$ cat src/rtl/mips_pkg.sv
// Shared definitions for the MIPS main control path: opcodes, ALUOp classes
// and the packed control bundle passed from decoder to output register.
package mips_pkg;

    localparam int OPCODE_W = 6;
    localparam int ALUOP_W  = 2;

    localparam logic [OPCODE_W-1:0] OP_RTYPE = 6'b000000;
    localparam logic [OPCODE_W-1:0] OP_LW    = 6'b100011;
    localparam logic [OPCODE_W-1:0] OP_SW    = 6'b101011;
    localparam logic [OPCODE_W-1:0] OP_BEQ   = 6'b000100;
    localparam logic [OPCODE_W-1:0] OP_BNE   = 6'b000101;
    localparam logic [OPCODE_W-1:0] OP_ADDI  = 6'b001000;
    localparam logic [OPCODE_W-1:0] OP_J     = 6'b000010;

    localparam logic [ALUOP_W-1:0] ALUOP_ADD   = 2'b00;
    localparam logic [ALUOP_W-1:0] ALUOP_SUB   = 2'b01;
    localparam logic [ALUOP_W-1:0] ALUOP_RTYPE = 2'b10;

    typedef struct packed {
        logic               reg_dst;
        logic               alu_src;
        logic               mem_to_reg;
        logic               reg_write;
        logic               mem_read;
        logic               mem_write;
        logic               branch_eq;
        logic               branch_ne;
        logic               jump;
        logic [ALUOP_W-1:0] alu_op;
        logic               illegal_op;
    } ctrl_t;

    // All-quiet bundle: used for reset and as the base every decode starts from.
    function automatic ctrl_t ctrl_idle();
        ctrl_t c;
        c.reg_dst    = 1'b0;
        c.alu_src    = 1'b0;
        c.mem_to_reg = 1'b0;
        c.reg_write  = 1'b0;
        c.mem_read   = 1'b0;
        c.mem_write  = 1'b0;
        c.branch_eq  = 1'b0;
        c.branch_ne  = 1'b0;
        c.jump       = 1'b0;
        c.alu_op     = ALUOP_ADD;
        c.illegal_op = 1'b0;
        return c;
    endfunction

endpackage

$ cat src/rtl/mips_control_decode.sv
// Combinational opcode-to-control decoder. Unknown or unsupported opcodes
// (including X/Z) fall into the default branch and decode as an illegal NOP.
module mips_control_decode
    import mips_pkg::*;
(
    input  logic [OPCODE_W-1:0] opcode,
    output ctrl_t               ctrl
);

    always_comb begin
        ctrl = ctrl_idle();
        case (opcode)
            OP_RTYPE: begin
                ctrl.reg_dst   = 1'b1;
                ctrl.reg_write = 1'b1;
                ctrl.alu_op    = ALUOP_RTYPE;
            end
            OP_LW: begin
                ctrl.alu_src    = 1'b1;
                ctrl.mem_to_reg = 1'b1;
                ctrl.reg_write  = 1'b1;
                ctrl.mem_read   = 1'b1;
                ctrl.alu_op     = ALUOP_ADD;
            end
            OP_SW: begin
                ctrl.alu_src   = 1'b1;
                ctrl.mem_write = 1'b1;
                ctrl.alu_op    = ALUOP_ADD;
            end
            OP_BEQ: begin
                ctrl.branch_eq = 1'b1;
                ctrl.alu_op    = ALUOP_SUB;
            end
            OP_BNE: begin
                ctrl.branch_ne = 1'b1;
                ctrl.alu_op    = ALUOP_SUB;
            end
            OP_ADDI: begin
                ctrl.alu_src   = 1'b1;
                ctrl.reg_write = 1'b1;
                ctrl.alu_op    = ALUOP_ADD;
            end
            OP_J: begin
                ctrl.jump = 1'b1;
            end
            default: begin
                ctrl.illegal_op = 1'b1;
            end
        endcase
    end

endmodule

$ cat src/rtl/mips_main_control.sv
// MIPS main control unit: decodes the opcode and registers the control
// strobes, giving a fixed one-cycle latency from opcode to outputs.
module mips_main_control
    import mips_pkg::*;
#(
    parameter int OPCODE_W = 6,
    parameter int ALUOP_W  = 2
) (
    input  logic                clk,
    input  logic                rst,
    input  logic [OPCODE_W-1:0] opcode,
    output logic                branch_eq,
    output logic                branch_ne,
    output logic [ALUOP_W-1:0]  ALUOp,
    output logic                memRead,
    output logic                memWrite,
    output logic                memToReg,
    output logic                regDst,
    output logic                regWrite,
    output logic                ALUSrc,
    output logic                jump,
    output logic                illegal_op
);

    ctrl_t ctrl_d;
    ctrl_t ctrl_q;

    mips_control_decode u_decode (
        .opcode (opcode),
        .ctrl   (ctrl_d)
    );

    // Reset wins over decode so a mid-stream reset clears outputs on that edge.
    always_ff @(posedge clk) begin
        if (rst) begin
            ctrl_q <= ctrl_idle();
        end else begin
            ctrl_q <= ctrl_d;
        end
    end

    assign regDst     = ctrl_q.reg_dst;
    assign ALUSrc     = ctrl_q.alu_src;
    assign memToReg   = ctrl_q.mem_to_reg;
    assign regWrite   = ctrl_q.reg_write;
    assign memRead    = ctrl_q.mem_read;
    assign memWrite   = ctrl_q.mem_write;
    assign branch_eq  = ctrl_q.branch_eq;
    assign branch_ne  = ctrl_q.branch_ne;
    assign jump       = ctrl_q.jump;
    assign ALUOp      = ctrl_q.alu_op;
    assign illegal_op = ctrl_q.illegal_op;

endmodule

$ cat config.mk
export PLATFORM = ihp-sg13g2
export DESIGN_NAME = mips_main_control
export DESIGN_NICKNAME = d
export VERILOG_FILES = /design/src/rtl/mips_pkg.sv /design/src/rtl/mips_control_decode.sv /design/src/rtl/mips_main_control.sv
export SDC_FILE = /design/constraint.sdc
export NUM_CORES = 1
export LEC_CHECK = 0
export ABC_AREA = 1
export BUFFER_PORTS_ARGS = -buffer_cell sg13g2_buf_1
export CAP_MARGIN = 25
export CORE_AREA = 20 20 83 86
export DETAILED_ROUTE_END_ITERATION = 10
export DIE_AREA = 0 0 103 106
export RECOVER_POWER = 50
export SYNTH_ARGS = -nofsm -noshare
export SYNTH_HDL_FRONTEND = slang
export SYNTH_SLANG_ARGS = --single-unit
$ cat constraint.sdc
create_clock -name clk -period 0.8 [get_ports clk]
set_input_delay 0.08 -clock clk [delete_from_list [all_inputs] [get_ports clk]]
set_output_delay 0.08 -clock clk [all_outputs]
set_load 0.005 [all_outputs]
==> run metrics <==
DR iter-0 viols 29; post-route ant nets 0; # port buffers 19; FF+latch count, synth 11; Hold Fails Final Rpt 0; post-cts resize count 0; fillers around 270; initial antenna violation count 0; Worst Max-Slew Pin Slew 0.173 ns; antenna cells 0; maxcap violations 0; post-synthesis compound-gate area fraction 0%; most frequent cells in the layout buf_1, nor2_1, dfrbpq_1, tiehi, nand2_1; Tapcells 0; Core ar. 3770 µm²; worst min path class input port to flop; post-synthesis mux area share 0%; hold_buf cts 0; TNS Setup 0 ns; wire per inst 18.0 µm; detail-routed via count per cell 4.42; warnings from Yosys 1; max-fanout violation count 0; HP Start rst; clk sink count 11; Die Wd a little over 100 µm; Detailed Place HPWL approximately 1400 µm; Final Setup Violations 0; Layout area overhead 22.9%; hold worst-path end memRead$_SDFF_PP0_; Final Cycle Share 74.8%; count of final max-slew check failures 0; Clock Tree Buf Depth 2; Seq/Total Area, Yosys 57.6%; final total power 990 µW; LEAKAGE 0.164 µW; CTS H-tree lvls 1; vias 402; Post-Syn Area around 940 µm²; num ports 20; RD Place Congestion 0.511; multi-input logic area between 300 and 400 µm²; post-synth top area share 57.6%; Final Worst Setup Slack 0.202 ns; Chip Height 106 µm; Mapped Cells 59; CP endpoint kind flop; layout cell share with drive strength beyond 1 under 10%; die area 10900 µm²; # DRC 0; largest family of logic cells by synthesized area simple AND/OR/NAND/NOR gates; DRT Pass-1 Iters 4; CTS tree built; Congestion Overflow GR 0; top cells by area, synth dfrbpq_1, nor2_1, nand2_1; Setup Crit Path Kind input port to flop; number of global-route vias before repair approximately 440; # nets final 100; Inst Count DP 87; Post-Layout Cell Count 91; fin crit period 0.598 ns; hold depth 2; # rows 16; cell taking the most area after synthesis dfrbpq_1; Worst Setup Start Kind input port; TritonCTS buffer count 3; Simple-Gate Fraction of Synth Area between 30% and 40%; xor/xnor cell area share of the yosys netlist 0%; Setup Fix Bufs, Post-CTS 0; area occupied by registers 539 µm²; areal power density over the cells 861 nW/µm²; CP Max Fanout 4; Initial Util 24.8%; RSZ-0062 raised after global routing false; Arr. time, crit path 0.65 ns; largest net degree at the start of global routing 9; fmax around 1700 MHz; VDD IR max between 0.0015 and 0.002 V; commonest non-fill, non-tap cell in the layout buf_1; CTS root buffer buf_2; Rel. slew slack 93.1%; Data required, critical path 0.85 ns; pre-CTS WS a little under 0.09 ns; Detailed Route WL 1640 µm; Synth Area per Inst 15.9 µm²; overall fraction of global-route tracks in use 2.34%; post-route cell area 1150 µm²; status completed; Unique masters post-synth 14; register clock-pin slew on the reported worst setup and hold paths 0.06 ns; Cell Area, Placed 1140 µm²; global-route wire length before repair 2680 µm
## area by class of cell
class,count,area share (%)
clock buffers,3,2.37
clock inverters,1,0.473
inverters,6,3.00
multi-input cells,39,27.6
flip-flops and latches,11,46.8
tie cells,11,6.94
repair buffers,20,12.8
## synthesized netlist by cell type (all sizes together)
library cell  count
nor2             16
nand2            12
dfrbpq           11
inv               6
nor3              6
nand2b            3
buf               2
nand3             2
tiehi             1
## cell families after synthesis
kind of cell	Yosys count
buf+inv	8
flops	11
other cells	1
simple gates	39
## worst max path at each step
| stage | from | to | slack [ns] |
|---|---|---|---|
| 3_3_place_gp | opcode[1] | branch_eq$_SDFF_PP0_ | 0.09 |
| 6_report | opcode[2] | regWrite$_SDFF_PP0_ | 0.20 |
| 3_5_place_dp | opcode[0] | regWrite$_SDFF_PP0_ | 0.09 |
| 2_1_floorplan | opcode[4] | ALUSrc$_SDFF_PP0_ | 0.27 |
| 5_1_grt | opcode[1] | regWrite$_SDFF_PP0_ | 0.12 |
| 4_1_cts | opcode[0] | illegal_op$_SDFF_PP0_ | 0.26 |
## worst max-delay path, stage by stage
cell and delay (ns):
buf_1 0.08, nor2_1 0.14, inv_2 0.06, nor2_2 0.05, nand2_1 0.09, nor2_2 0.07
nand2b_1 0.08
## power breakdown
part           total, µW  switching (µW)  internal, µW
logic               56.2            37.7          18.5
clock network        187             108          78.5
registers            747            1.04           746
total                990             147           843
## stage by stage
stage               utilization (%)  hold slack (ns)
finish                         30.5           0.0594
CTS                            31.1           0.0633
global route                   30.5           0.0566
detailed placement             30.2            0.243
global placement               30.2            0.235
floorplan                         -            0.139
## flip-flops by register name, indices dropped and copies added, names as in the netlist
signal,flops
illegal_op,1
memWrite,1
regDst,1
jump,1
branch_eq,1
ALUOp,2
branch_ne,1
regWrite,1
ALUSrc,1
memRead,1
## metal layers
metal   vias up  GRT usage [%]  part of all wire (%)  wire length (µm)
Metal4        0              0                   1.7                28
Metal1      239              -                     -                 -
Metal5        -              0                     0                 0
Metal3        6           3.55                    47               768
Metal2      157           6.21                    52               846
No activity file was read; power rests on OpenSTA's default activity.
